**src/rtl/gpio_in_filter_if.sv**
```systemverilog
// GPIO input conditioner bus: raw pins, edge/irq controls in;
// debounced levels, edge pulses, pending flags and irq out.
interface gpio_in_filter_if #(
  parameter int CH = 4
);
  logic [CH-1:0] gpio_in;
  logic [CH-1:0] edge_rise_en;
  logic [CH-1:0] edge_fall_en;
  logic [CH-1:0] irq_en;
  logic [CH-1:0] pend_clr;
  logic [CH-1:0] gpio_db;
  logic [CH-1:0] rise;
  logic [CH-1:0] fall;
  logic [CH-1:0] pend;
  logic          irq;

  modport master (
    output gpio_in,
    output edge_rise_en,
    output edge_fall_en,
    output irq_en,
    output pend_clr,
    input  gpio_db,
    input  rise,
    input  fall,
    input  pend,
    input  irq
  );

  modport slave (
    input  gpio_in,
    input  edge_rise_en,
    input  edge_fall_en,
    input  irq_en,
    input  pend_clr,
    output gpio_db,
    output rise,
    output fall,
    output pend,
    output irq
  );
endinterface

```
**src/rtl/gpio_in_filter.sv**
```systemverilog
// Per-channel 2-flop sync, debounce, rise/fall pulses, sticky pend, irq.
// Ports: clk, reset (async active-low), bus (gpio_in_filter_if.slave).
module gpio_in_filter #(
  parameter int   CH        = 4,
  parameter int   CNT_W     = 16,
  parameter int   DB_CYCLES = 50000,
  parameter logic INIT_LVL  = 1'b0
) (
  input logic            clk,
  input logic            reset,
  gpio_in_filter_if.slave bus
);

  localparam logic [CNT_W-1:0] DB_LAST =
    CNT_W'(DB_CYCLES - 1);

  logic [CH-1:0] r_sync1;
  logic [CH-1:0] r_sync2;
  logic [CH-1:0] r_db;
  logic [CH-1:0] r_rise;
  logic [CH-1:0] r_fall;
  logic [CH-1:0] r_pend;
  logic          r_irq;

  logic [CH-1:0] w_diff;
  logic [CH-1:0] w_acc;
  logic [CH-1:0] w_rise;
  logic [CH-1:0] w_fall;
  logic [CH-1:0] w_set;

  assign w_diff = r_sync2 ^ r_db;

  for (genvar g = 0; g < CH; g++) begin : g_ch
    logic [CNT_W-1:0] r_cnt;

    // accept once the mismatch has held DB_CYCLES samples
    assign w_acc[g] = w_diff[g] && (r_cnt == DB_LAST);

    always_ff @(posedge clk or negedge reset) begin
      if (!reset) begin
        r_cnt <= '0;
      end else if (!w_diff[g] || w_acc[g]) begin
        r_cnt <= '0;
      end else begin
        r_cnt <= r_cnt + CNT_W'(1);
      end
    end
  end

  assign w_rise = w_acc & r_sync2;
  assign w_fall = w_acc & ~r_sync2;
  assign w_set  = (bus.edge_rise_en & w_rise)
                | (bus.edge_fall_en & w_fall);

  always_ff @(posedge clk or negedge reset) begin
    if (!reset) begin
      r_sync1 <= {CH{INIT_LVL}};
      r_sync2 <= {CH{INIT_LVL}};
      r_db    <= {CH{INIT_LVL}};
      r_rise  <= '0;
      r_fall  <= '0;
      r_pend  <= '0;
      r_irq   <= 1'b0;
    end else begin
      r_sync1 <= bus.gpio_in;
      r_sync2 <= r_sync1;
      r_db    <= r_db ^ w_acc;
      r_rise  <= w_rise;
      r_fall  <= w_fall;
      // set beats a same-cycle clear so no edge is lost
      r_pend  <= w_set | (r_pend & ~bus.pend_clr);
      r_irq   <= |(r_pend & bus.irq_en);
    end
  end

  assign bus.gpio_db = r_db;
  assign bus.rise    = r_rise;
  assign bus.fall    = r_fall;
  assign bus.pend    = r_pend;
  assign bus.irq     = r_irq;

endmodule

```
**src/flat_wrapper.sv**
```systemverilog
// flat-port wrapper written by rule: the top's interface ports become plain ports
module gpio_in_filter_flat 
#(
  parameter int   CH        = 4,
  parameter int   CNT_W     = 16,
  parameter int   DB_CYCLES = 50000,
  parameter logic INIT_LVL  = 1'b0
)
  (clk, reset, bus_gpio_in, bus_edge_rise_en, bus_edge_fall_en, bus_irq_en, bus_pend_clr, bus_gpio_db, bus_rise, bus_fall, bus_pend, bus_irq);
  gpio_in_filter_if #(.CH(CH)) bus_i ();
  input logic clk;
  input logic reset;
  input wire logic [$bits(bus_i.gpio_in)-1:0] bus_gpio_in;
  input wire logic [$bits(bus_i.edge_rise_en)-1:0] bus_edge_rise_en;
  input wire logic [$bits(bus_i.edge_fall_en)-1:0] bus_edge_fall_en;
  input wire logic [$bits(bus_i.irq_en)-1:0] bus_irq_en;
  input wire logic [$bits(bus_i.pend_clr)-1:0] bus_pend_clr;
  output wire logic [$bits(bus_i.gpio_db)-1:0] bus_gpio_db;
  output wire logic [$bits(bus_i.rise)-1:0] bus_rise;
  output wire logic [$bits(bus_i.fall)-1:0] bus_fall;
  output wire logic [$bits(bus_i.pend)-1:0] bus_pend;
  output wire logic [$bits(bus_i.irq)-1:0] bus_irq;
  assign bus_i.gpio_in = bus_gpio_in;
  assign bus_i.edge_rise_en = bus_edge_rise_en;
  assign bus_i.edge_fall_en = bus_edge_fall_en;
  assign bus_i.irq_en = bus_irq_en;
  assign bus_i.pend_clr = bus_pend_clr;
  assign bus_gpio_db = bus_i.gpio_db;
  assign bus_rise = bus_i.rise;
  assign bus_fall = bus_i.fall;
  assign bus_pend = bus_i.pend;
  assign bus_irq = bus_i.irq;
  gpio_in_filter #(.CH(CH), .CNT_W(CNT_W), .DB_CYCLES(DB_CYCLES), .INIT_LVL(INIT_LVL)) u_core (.clk(clk), .reset(reset), .bus(bus_i));
endmodule
```
**config.mk**
```make
export PLATFORM = ihp-sg13g2
export DESIGN_NAME = gpio_in_filter_flat
export DESIGN_NICKNAME = d
export VERILOG_FILES = /design/src/rtl/gpio_in_filter_if.sv /design/src/rtl/gpio_in_filter.sv /design/src/flat_wrapper.sv
export SDC_FILE = /design/constraint.sdc
export NUM_CORES = 1
export LEC_CHECK = 0
export ABC_CLOCK_PERIOD_IN_PS = 1000
export BUFFER_PORTS_ARGS = -buffer_cell sg13g2_buf_2
export CORE_UTILIZATION = 53
export CTS_CLUSTER_DIAMETER = 60
export DETAILED_ROUTE_END_ITERATION = 7
export PLACE_DENSITY = 0.78
export SYNTH_ARGS = -nofsm -noshare
export SYNTH_HDL_FRONTEND = slang
export SYNTH_SLANG_ARGS = --single-unit
```
**constraint.sdc**
```tcl
create_clock -name clk -period 1 [get_ports clk]
set_input_delay 0.2 -clock clk [delete_from_list [all_inputs] [get_ports clk]]
set_output_delay 0.2 -clock clk [all_outputs]
set_load 0.005 [all_outputs]
```
==> out/results.ini, run 1 <==
[yosys]
ys_seq_elements=89
netlist_instances=396
yosysSeqAreaShare=0.5803
yosysWarnings=1
synth_comb_area_leader=simple AND/OR/NAND/NOR gates
synthMuxAreaShare=0.01690
postSynthAreaPerCell_sq_um=18.97
synth_compound_area_frac=0.01786
synth_simple_gate_area_frac=0.2384
yosysUniqueCellTypes=26
synth_xor_area_frac=0.1236
syn_nets=418
netlist_area_sq_mm=0.007513

[detailed_routing]
viasPerCell=5.947
dr.pass1.iters=4
drc=0
drtIter0Drc=210
ant_nets=0
num_vias=3366
drt-total-wl_mm=13.16
wl_per_cell_um=23.25

[power_and_ir_drop]
p_per_area_mw_per_mm2=758.5
switchingPower_mw=1.064
p_sw_frac=0.1448
p_int_mw=6.287
power_frac_seq=0.665
clockPowerShare=0.299
p_comb_frac=0.036
p_leak_nw=329.7
power_mw=7.352
ir_worst_vdd_mv=8.171

[worst_setup_path]
worstPathRequired_ns=1.22
path_class=reg -> reg
cp.depth=4
startpoint_type=register
critical_path.top_delay_family=simple AND/OR/NAND/NOR gates
crit_buf_inv=0
worst_path_max_delay_cell=or4_1
reg2reg_depth=4
crit_arrival_ns=1.28
end_kind=register
crit_chain=nor2b_2 > nand4_1 > or4_1 > mux2_1
max_stage_delay_ns=0.29
critPathMaxFanout=4

[placement]
place_ws_ns=-0.04672
place.gp.congestion=0.4857
hpwl_mm=9.314
portBuffers=38

[sta]
tns_ns=-0.7270
skew_ns=0.004954
setup_slack_ns=-0.06054
period_share=1.061
drv_fanout=1
rsz0062_at_grt=true
worst_pin_slew_ns=0.2328
relSlewSlack=0.9071
setup_violations=29
hold_viol_final=0
drv_slew=0
fmax_mhz=942.9
fin_crit_ns=1.061

[cts]
cts_tree=done
cts_buffer_depth=2
cts.sinks=89
clk_pin_slew_ns=0.04
htreeDepth=4
insertion_delay_ns=0.34
clockRootBuffer=buf_4
cts_made_buffers=17

[floorplanning]
core-area_sq_mm=0.01389
io_pins=39
die_height_um=154.1
rows=31
die_area_sq_mm=0.02374
die_w_um=154.1
taps=0
initial_core_util=0.5408

[final_layout]
drive_gt1_frac=0.2809
area_delta_synth_final_pct=29.00
antenna_cells=0
final_nets=577

[global_route]
grt.total_usage=0.07464
grt_overflow=0
grt_antenna_before_repair=0
grt_pass1_vias=3291
grt_pass1_wl_mm=20.54
grt_max_degree=17

[worst_hold_path]
holdPathStages=3
min_path_type=in -> reg

[status]
violations=fanout limit, setup timing
outcome=complete, but fails checks

[flow_run]
maxCapViolCount=0

[power by group through the flow]
| stage | logic [mW] | clock network, mW | registers, mW |
|---|---|---|---|
| 2_1_floorplan | 0.0725 | 0 | 4.94 |
| 3_3_place_gp | 0.217 | 0 | 4.93 |
| 3_5_place_dp | 0.225 | 0 | 4.93 |
| 4_1_cts | 0.242 | 2.24 | 4.88 |
| 5_1_grt | 0.292 | 2.39 | 4.88 |
| 6_report | 0.265 | 2.20 | 4.89 |
[routing by layer]
metal   vias up  track usage  routed length, um
Metal1     1753            -                  -
Metal5        -            0                 19
Metal4        2     0.003091                368
Metal2     1534       0.1999               7537
Metal3       77       0.1072               5237
[registers in the layout (all words and copies together), names as in the netlist]
signal and count:
u_core.r_sync2 4, u_core.bus.gpio_db 4, u_core.bus.rise 4, u_core.r_sync1 4
u_core.bus.irq 1, u_core.g_ch.r_cnt 64, u_core.bus.fall 4, u_core.bus.pend 4
[cell usage in the layout (no fill, tap or decap), types with 5 or more instances in the layout]
| master | count |
|---|---|
| xnor2_1 | 48 |
| buf_2 | 56 |
| xor2_1 | 16 |
| nor4_2 | 18 |
| nand2b_1 | 7 |
| dfrbpq_2 | 16 |
| mux2_1 | 7 |
| inv_1 | 19 |
| buf_1 | 76 |
| buf_8 | 26 |
| nand2_1 | 16 |
| nor2_2 | 17 |
| dfrbpq_1 | 73 |
| o21ai_1 | 6 |
| nor2b_1 | 10 |
| and2_1 | 5 |
| buf_4 | 12 |
| nor2_1 | 52 |
| nor3_2 | 6 |
| nor3_1 | 9 |
| nand3_1 | 17 |
| nand4_1 | 22 |
[synth_stat cells]
master | n | area [sq um]
and4_1 | 5 | 72.58
nor2_1 | 69 | 500.8
buf_2 | 6 | 54.43
or3_1 | 1 | 12.70
buf_1 | 4 | 29.03
dfrbpq_1 | 89 | 4360
and2_1 | 5 | 45.36
nor4_1 | 20 | 217.7
or4_1 | 1 | 14.52
nor3_1 | 15 | 136.1
a21o_1 | 3 | 38.10
a22oi_1 | 3 | 32.55
nand4_1 | 22 | 239.5
nand2_1 | 20 | 145.2
nor2b_1 | 13 | 117.9
xnor2_1 | 48 | 696.7
a21oi_1 | 1 | 9.072
or2_1 | 3 | 27.22
buf_8 | 1 | 23.59
nand3_1 | 17 | 154.2
nand2b_1 | 7 | 63.50
o21ai_1 | 6 | 54.43
nor4_2 | 2 | 43.55
inv_1 | 12 | 65.32
mux2_1 | 7 | 127.0
xor2_1 | 16 | 232.2
[through the flow]
stage / hold slack, ns / instance area, sq um / util / instances
2_1_floorplan: 0.1836 / 7535 / - / 396
3_3_place_gp: 0.1885 / 8548 / 0.6153 / 513
6_report: 0.04788 / 9693 / 0.6977 / 566
4_1_cts: 0.03139 / 9183 / 0.6610 / 549
3_5_place_dp: 0.1882 / 8548 / 0.6153 / 513
5_1_grt: 0.02324 / 9693 / 0.6977 / 566
[worst register-to-register path, stage by stage, from the launching register on]
cell and delay, ns:
dfrbpq_2 0.19, nor2b_2 0.11, nand4_1 0.20, or4_1 0.29, mux2_1 0.16
[worst paths after layout]
check                                   startpoint                      end  slack, ns
hold / removal                     bus_pend_clr[1]       u_core.bus.pend[1]       0.05
min in group asynchronous                    reset  u_core.g_ch[3].r_cnt[6]       0.10
setup / recovery           u_core.g_ch[3].r_cnt[6]    u_core.bus.gpio_db[3]      -0.06
setup reg to reg           u_core.g_ch[3].r_cnt[6]    u_core.bus.gpio_db[3]      -0.06
max in group asynchronous                    reset  u_core.g_ch[2].r_cnt[7]       0.56
hold reg to reg                  u_core.r_sync1[1]        u_core.r_sync2[1]       0.20
[repair_timing]
action                     in CTS  in global routing
resized for setup              15                 64
cloned                          0                  0
setup buffers                   2                 19
pin swaps                      11                 44
setup endpoints to repair      28                 68
hold endpoints to repair        4                  0
hold buffers                    4                  0
[cell families after synthesis]
group	after synthesis
mux	7
xor+xnor	64
flops	89
simple gates	200
compound gates	13
buf+inv	23
[layout make-up]
cell class                 count  area (sq um)
fill                         590          4200
clock inverter                 7         38.10
inverter                      12         65.32
timing repair buffer         151          1477
multi-input combinational    284          3288
clock buffer                  23         435.5
sequential                    89          4389
Note: power is estimated with default switching activity, not from simulation.
==> run 2: changes to the inputs <==
--- a/config.mk
+++ b/config.mk
@@ -7,10 +7,10 @@
 export LEC_CHECK = 0
 export ABC_CLOCK_PERIOD_IN_PS = 1000
 export BUFFER_PORTS_ARGS = -buffer_cell sg13g2_buf_2
-export CORE_UTILIZATION = 53
+export CORE_UTILIZATION = 30
 export CTS_CLUSTER_DIAMETER = 60
 export DETAILED_ROUTE_END_ITERATION = 7
-export PLACE_DENSITY = 0.78
+export REMOVE_ABC_BUFFERS = 1
 export SYNTH_ARGS = -nofsm -noshare
 export SYNTH_HDL_FRONTEND = slang
 export SYNTH_SLANG_ARGS = --single-unit
==> out/results.ini, run 2 (synthesis results as in run 1) <==
[global_route]
grt_antenna_before_repair=0  ; unchanged
grt_pass1_wl_mm=20.51  ; was 20.54 mm
grt_pass1_vias=3324  ; was 3,291
grt.total_usage=0.04764  ; was 0.07464
grt_max_degree=17  ; unchanged
grt_overflow=0  ; unchanged

[placement]
place.gp.congestion=0.4836  ; was 0.4857
hpwl_mm=9.154  ; was 9.314 mm
portBuffers=38  ; unchanged
place_area_sq_mm=0.008484  ; was 0.008548 sq mm
place_ws_ns=-0.07507  ; was -0.04672 ns

[final_layout]
antenna_cells=0  ; unchanged
largest_register=u_core.g_ch.r_cnt  ; unchanged
final_util=0.4131  ; was 0.6977
largest_register_ffs=64  ; unchanged
final_nets=581  ; was 577
most-common-layout-cells=dfrbpq_1, buf_1, buf_2  ; was buf_1, dfrbpq_1, buf_2
postLayoutCellArea_sq_mm=0.01011  ; was 0.009693 sq mm
drive_gt1_frac=0.3103  ; was 0.2809
area_delta_synth_final_pct=34.56  ; was 29.00%
nFillCells=1471  ; was 590
mostFrequentLayoutCell=dfrbpq_1  ; was buf_1

[detailed_routing]
ant_nets=0  ; unchanged
top_layer=Metal4  ; was Metal5
metal3_length_mm=5.123  ; was 5.237 mm
wl_metal2_mm=7.848  ; was 7.537 mm
wl_per_cell_um=23.44  ; was 23.25 um
num_vias=3276  ; was 3,366
drtIter0Drc=185  ; was 210
viasPerCell=5.809  ; was 5.947
drt-total-wl_mm=13.22  ; was 13.16 mm
dr.pass1.iters=4  ; unchanged
metal4_length_um=250  ; was 368 um
drc=0  ; unchanged

[worst_setup_path]
crit_arrival_ns=1.20  ; was 1.28 ns
path_class=reg -> reg  ; unchanged
reg2reg_to=u_core.g_ch[2].r_cnt[13]  ; was u_core.bus.gpio_db[3]
startpoint_type=register  ; unchanged
reg2reg_depth=5  ; was 4
worstPathRequired_ns=1.18  ; was 1.22 ns
crit_chain=buf_2 > nand4_1 > nor4_2 > xnor2_1 > nor2_2  ; was nor2b_2 > nand4_1 > or4_1 > mux2_1
rr_startpoint=u_core.g_ch[2].r_cnt[6]  ; was u_core.g_ch[3].r_cnt[6]
worst_path_max_delay_cell=nor4_2  ; was or4_1
max_stage_delay_ns=0.21  ; was 0.29 ns
rrSetupSlack_ns=-0.02  ; was -0.06 ns
end_kind=register  ; unchanged
critPathMaxFanout=4  ; unchanged

[sta]
skew_ns=0.01224  ; was 0.004954 ns
relSlewSlack=0.9070  ; was 0.9071
worst_pin_slew_ns=0.2331  ; was 0.2328 ns
hold_ws_ns=0.08107  ; was 0.04788 ns
setup_slack_ns=-0.02244  ; was -0.06054 ns
period_share=1.022  ; was 1.061
drv_fanout=1  ; unchanged
rsz0062_at_grt=true  ; unchanged
setup_violations=3  ; was 29
hold_viol_final=0  ; unchanged
fin_crit_ns=1.022  ; was 1.061 ns
fmax_mhz=978.1  ; was 942.9 MHz
drv_slew=0  ; unchanged

[worst_hold_path]
min_path_type=in -> reg  ; unchanged
holdPathStages=3  ; unchanged
hold_start=bus_pend_clr[0]  ; was bus_pend_clr[1]
min_to=u_core.bus.pend[0]  ; was u_core.bus.pend[1]

[floorplanning]
core-area_sq_mm=0.02447  ; was 0.01389 sq mm
die_height_um=193.3  ; was 154.1 um
io_pins=39  ; unchanged
die_w_um=193.3  ; was 154.1 um
taps=0  ; unchanged
rows=41  ; was 31
initial_core_util=0.3070  ; was 0.5408
die_area_sq_mm=0.03735  ; was 0.02374 sq mm

[cts]
cts_buffer_depth=2  ; unchanged
htreeDepth=4  ; unchanged
cts_tree=done  ; unchanged
clk_pin_slew_ns=0.03  ; was 0.04 ns
clockRootBuffer=buf_8  ; was buf_4
cts_made_buffers=17  ; unchanged
cts.sinks=89  ; unchanged
insertion_delay_ns=0.30  ; was 0.34 ns

[status]
violations=fanout limit, setup timing  ; unchanged
outcome=complete, but fails checks  ; unchanged

[power_and_ir_drop]
ir_worst_vdd_mv=10.21  ; was 8.171 mV
p_per_area_mw_per_mm2=856.3  ; was 758.5 mW/mm^2
power_mw=8.657  ; was 7.352 mW
p_leak_nw=961.6  ; was 329.7 nW

[flow_run]
maxCapViolCount=0  ; unchanged

-- run 2: cell count changes in the layout (fill, tap and decap cells not counted), sizes merged --
cell and change:
buf -2
-- run 2: repair_timing --
action	in CTS	in global routing
hold endpoints to repair	4	0
gates resized for setup	11	94
setup buffers	6	21
pin swaps	7	47
setup endpoints to repair	14	66
hold buffers	4	0
-- run 2: how the worst max path moves through the flow --
stage,slack [ns],to,cells past startpoint,startpoint
2_1_floorplan,-0.28,u_core.g_ch[3].r_cnt[10],4,u_core.g_ch[3].r_cnt[0]
3_3_place_gp,-0.006,u_core.bus.gpio_db[3],4,u_core.g_ch[3].r_cnt[6]
3_5_place_dp,-0.08,u_core.g_ch[0].r_cnt[15],5,u_core.g_ch[0].r_cnt[3]
4_1_cts,-0.02,u_core.g_ch[0].r_cnt[9],6,u_core.g_ch[0].r_cnt[1]
5_1_grt,-0.1,u_core.g_ch[0].r_cnt[14],6,u_core.g_ch[0].r_cnt[3]
6_report,-0.02,u_core.g_ch[2].r_cnt[13],5,u_core.g_ch[2].r_cnt[6]
-- run 2: per-layer routing --
| layer | GRT usage | up-vias |
|---|---|---|
| Metal5 | 0 | - |
| Metal4 | 0 | 0 |
| Metal3 | 0.07160 | 58 |
| Metal2 | 0.1244 | 1453 |
| Metal1 | - | 1765 |
-- run 2: worst max-delay path, delay by kind of cell, from the launching register on --
kind                      cells  cell delay (ns)
and+or+nand+nor               3             0.46
xor gates and xnor gates      1             0.15
DFF                           1             0.20
buffers and inverters         1             0.10
-- run 2: layout make-up --
| class | count | area, sq um | area share |
|---|---|---|---|
| clock inverters | 7 | 38.10 | 0.003769 |
| repair buffers | 155 | 1533 | 0.1517 |
| multi-input cells | 284 | 3328 | 0.3291 |
| clock buffers | 17 | 749.3 | 0.07412 |
| flip-flops and latches | 89 | 4396 | 0.4349 |
| inverters | 12 | 65.32 | 0.006461 |
-- run 2: through the flow --
stage / instances / TNS (ns)
after global routing: 564 / -1.549
final: 564 / -0.02908
after global placement: 511 / -0.008304
after detailed placement: 511 / -0.2129
after floorplan: 385 / -11.83
after CTS: 545 / -0.09157
-- run 2: power breakdown --
group	total, mW	switching, mW	internal [mW]
clock	3.51	1.09	2.41
sequential	4.90	0.0224	4.88
combinational	0.252	0.132	0.120
total	8.66	1.25	7.41
==> run 3: changes to the inputs <==
--- a/config.mk
+++ b/config.mk
@@ -5,8 +5,11 @@
 export SDC_FILE = /design/constraint.sdc
 export NUM_CORES = 1
 export LEC_CHECK = 0
+export ABC_AREA = 1
 export ABC_CLOCK_PERIOD_IN_PS = 1000
 export BUFFER_PORTS_ARGS = -buffer_cell sg13g2_buf_2
+export CAP_MARGIN = 10
+export CORE_ASPECT_RATIO = 0.8
 export CORE_UTILIZATION = 30
 export CTS_CLUSTER_DIAMETER = 60
 export DETAILED_ROUTE_END_ITERATION = 7
==> out/results.ini, run 3 <==
[worst_setup_path]
end_kind=register  ; unchanged
critical_path.top_delay_family=simple AND/OR/NAND/NOR gates  ; unchanged
crit_arrival_ns=1.55  ; was 1.20 ns
startpoint_type=register  ; unchanged
critPathMostFrequentCell=nand2_2
crit_chain=nand2_2 > nor2b_2 > nand2_2 > nor2b_2 > nand2_2 > nor2b_2 > nand2_2 > buf_2 > nor2b_2 > and3_1 > nand2_2 > nor2_2 > buf_1 > nor3_2  ; was buf_2 > nand4_1 > nor4_2 > xnor2_1 > nor2_2
critPathMaxFanout=3  ; was 4
worstPathRequired_ns=1.19  ; was 1.18 ns
path_class=reg -> reg  ; unchanged
worst_path_max_delay_cell=dfrbpq_1  ; was nor4_2
max_stage_delay_ns=0.19  ; was 0.21 ns
crit_buf_inv=2  ; was 1

[power_and_ir_drop]
power_mw=8.648  ; was 8.657 mW
ir_worst_vdd_mv=14.23  ; was 10.21 mV
p_leak_nw=834.1  ; was 961.6 nW
p_per_area_mw_per_mm2=831.9  ; was 856.3 mW/mm^2

[sta]
period_share=1.363  ; was 1.022
relSlewSlack=0.9097  ; was 0.9070
setup_violations=70  ; was 3
fmax_mhz=733.7  ; was 978.1 MHz
hold_ws_ns=0.06013  ; was 0.08107 ns
drv_fanout=1  ; unchanged
fin_crit_ns=1.363  ; was 1.022 ns
tns_ns=-10.01  ; was -0.02908 ns
skew_ns=0.02056  ; was 0.01224 ns
setup_slack_ns=-0.3629  ; was -0.02244 ns
drv_slew=0  ; unchanged
rsz0062_at_grt=true  ; unchanged
hold_viol_final=0  ; unchanged
worst_pin_slew_ns=0.2265  ; was 0.2331 ns

[yosys]
synth_area_leader_cell=dfrbpq_1  ; unchanged
synthFlopType=dfrbpq_1  ; unchanged
synthTopCellsByCount=dfrbpq_1, nor2_1, inv_1, nor3_1, nand2_1  ; was dfrbpq_1, nor2_1, xnor2_1, nand4_1
yosysSeqAreaShare=0.6216  ; was 0.5803
postSynthAreaPerCell_sq_um=17.15  ; was 18.97 sq um
ys_seq_elements=89  ; unchanged
yosysUniqueCellTypes=20  ; was 26
synth_most_common_cell=dfrbpq_1  ; unchanged
yosysWarnings=1  ; unchanged
netlist.area_leader.share=0.6216  ; was 0.5803
netlist_instances=409  ; was 396
yosys-top-cells-area=dfrbpq_1, nor2_1, nor3_1  ; was dfrbpq_1, xnor2_1, nor2_1
netlist_area_sq_mm=0.007014  ; was 0.007513 sq mm

[detailed_routing]
viasPerCell=5.268  ; was 5.809
num_vias=3482  ; was 3,276
drtIter0Drc=161  ; was 185
dr.pass1.iters=4  ; unchanged
ant_nets=0  ; unchanged
wl_per_cell_um=20.59  ; was 23.44 um
drt-total-wl_mm=13.61  ; was 13.22 mm
drc=0  ; unchanged

[floorplanning]
core-area_sq_mm=0.02254  ; was 0.02447 sq mm
die_height_um=171.8  ; was 193.3 um
die_area_sq_mm=0.03538  ; was 0.03735 sq mm
initial_core_util=0.3111  ; was 0.3070
io_pins=39  ; unchanged
die_w_um=206.0  ; was 193.3 um
rows=35  ; was 41
taps=0  ; unchanged

[worst_hold_path]
min_path_type=in -> reg  ; unchanged

[placement]
place.gp.congestion=0.5031  ; was 0.4836
hpwl_mm=9.442  ; was 9.154 mm
place_inst=594  ; was 511
portBuffers=38  ; unchanged

[global_route]
grt_antenna_before_repair=0  ; unchanged
grt.total_usage=0.05603  ; was 0.04764
grt_max_degree=17  ; unchanged
grt_overflow=0  ; unchanged
grt_pass1_vias=3738  ; was 3,324
grt_pass1_wl_mm=22.91  ; was 20.51 mm

[final_layout]
drive_gt1_frac=0.3843  ; was 0.3103
largest_register=u_core.g_ch.r_cnt  ; unchanged
largest_register_ffs=64  ; unchanged
final_nets=678  ; was 581
final_util=0.4611  ; was 0.4131
most-common-layout-cells=buf_1, dfrbpq_1, buf_2  ; was dfrbpq_1, buf_1, buf_2
area_delta_synth_final_pct=48.19  ; was 34.56%
antenna_cells=0  ; unchanged
final_cell_count_no_fill=661  ; was 564
mostFrequentLayoutCell=buf_1  ; was dfrbpq_1

[status]
outcome=complete, but fails checks  ; unchanged
violations=fanout limit, setup timing  ; unchanged

[cts]
insertion_delay_ns=0.31  ; was 0.30 ns
clockRootBuffer=buf_8  ; unchanged
clk_pin_slew_ns=0.03  ; about the same
htreeDepth=4  ; unchanged
cts_tree=done  ; unchanged
cts_made_buffers=17  ; unchanged
cts_buffer_depth=2  ; unchanged
cts.sinks=89  ; unchanged

[flow_run]
maxCapViolCount=0  ; unchanged

run 3: final timing paths:
| kind | to | cells past startpoint | from | slack [ns] |
|---|---|---|---|---|
| worst max register to register | u_core.g_ch[1].r_cnt[12] | 14 | u_core.g_ch[1].r_cnt[1] | -0.36 |
| worst max-delay path | u_core.g_ch[1].r_cnt[12] | 14 | u_core.g_ch[1].r_cnt[1] | -0.36 |
| max in group asynchronous | u_core.g_ch[3].r_cnt[5] | 3 | reset | 0.51 |
| worst min register to register | u_core.r_sync2[1] | 0 | u_core.r_sync1[1] | 0.19 |
| min in group asynchronous | u_core.g_ch[1].r_cnt[15] | 2 | reset | 0.18 |
| worst min-delay path | u_core.bus.pend[1] | 3 | bus_edge_rise_en[1] | 0.06 |
run 3: per-layer routing:
layer | GRT usage | vias to the layer above | wire length (um)
Metal5 | 0 | - | 0
Metal4 | 0 | 0 | 162
Metal3 | 0.08218 | 43 | 5494
Metal2 | 0.1500 | 1539 | 7952
Metal1 | - | 1900 | -
run 3: area by class of cell:
| class | instances | area, sq um |
|---|---|---|
| sequential | 89 | 4387 |
| inverter | 60 | 357.4 |
| multi-input combinational | 256 | 2821 |
| timing repair buffer | 232 | 2041 |
| fill | 1303 | 12150 |
| clock inverter | 7 | 38.10 |
| clock buffer | 17 | 749.3 |
run 3: report_power, final:
part	internal (mW)	switching, mW
registers	4.87	0.0175
clock network	2.41	1.08
logic	0.132	0.134
total	7.41	1.23
run 3: through the flow:
| step | cell area, sq um | setup slack, ns |
|---|---|---|
| 2_1_floorplan | 6985 | -0.3231 |
| 3_3_place_gp | 8497 | -0.2767 |
| 3_5_place_dp | 8497 | -0.3528 |
| 4_1_cts | 10180 | -0.2974 |
| 5_1_grt | 10390 | -0.4643 |
| 6_report | 10390 | -0.3629 |
run 3: worst min-delay path: cells and delay by family:
| family | cells | cell delay [ns] |
|---|---|---|
| buffers and inverters | 1 | 0.06 |
| AND/OR/NAND/NOR | 2 | 0.07 |
run 3: timing repair:
item / in CTS / in global routing
setup buffers: 86 / 19
gates cloned: 0 / 0
hold buffers: 4 / 0
resized for setup: 95 / 76
hold endpoints to repair: 4 / 0
setup endpoints to repair: 77 / 78
pin swaps: 31 / 42
run 3: cells by family (layout without fill, tap and decap cells):
kind of cell | count (synthesis) | after routing | synth area share
flops | 89 | 89 | 0.6216
xor+xnor | 4 | 4 | 0.008277
simple gates | 238 | 238 | 0.2993
buf+inv | 64 | 316 | 0.05070
compound gates | 14 | 14 | 0.02015
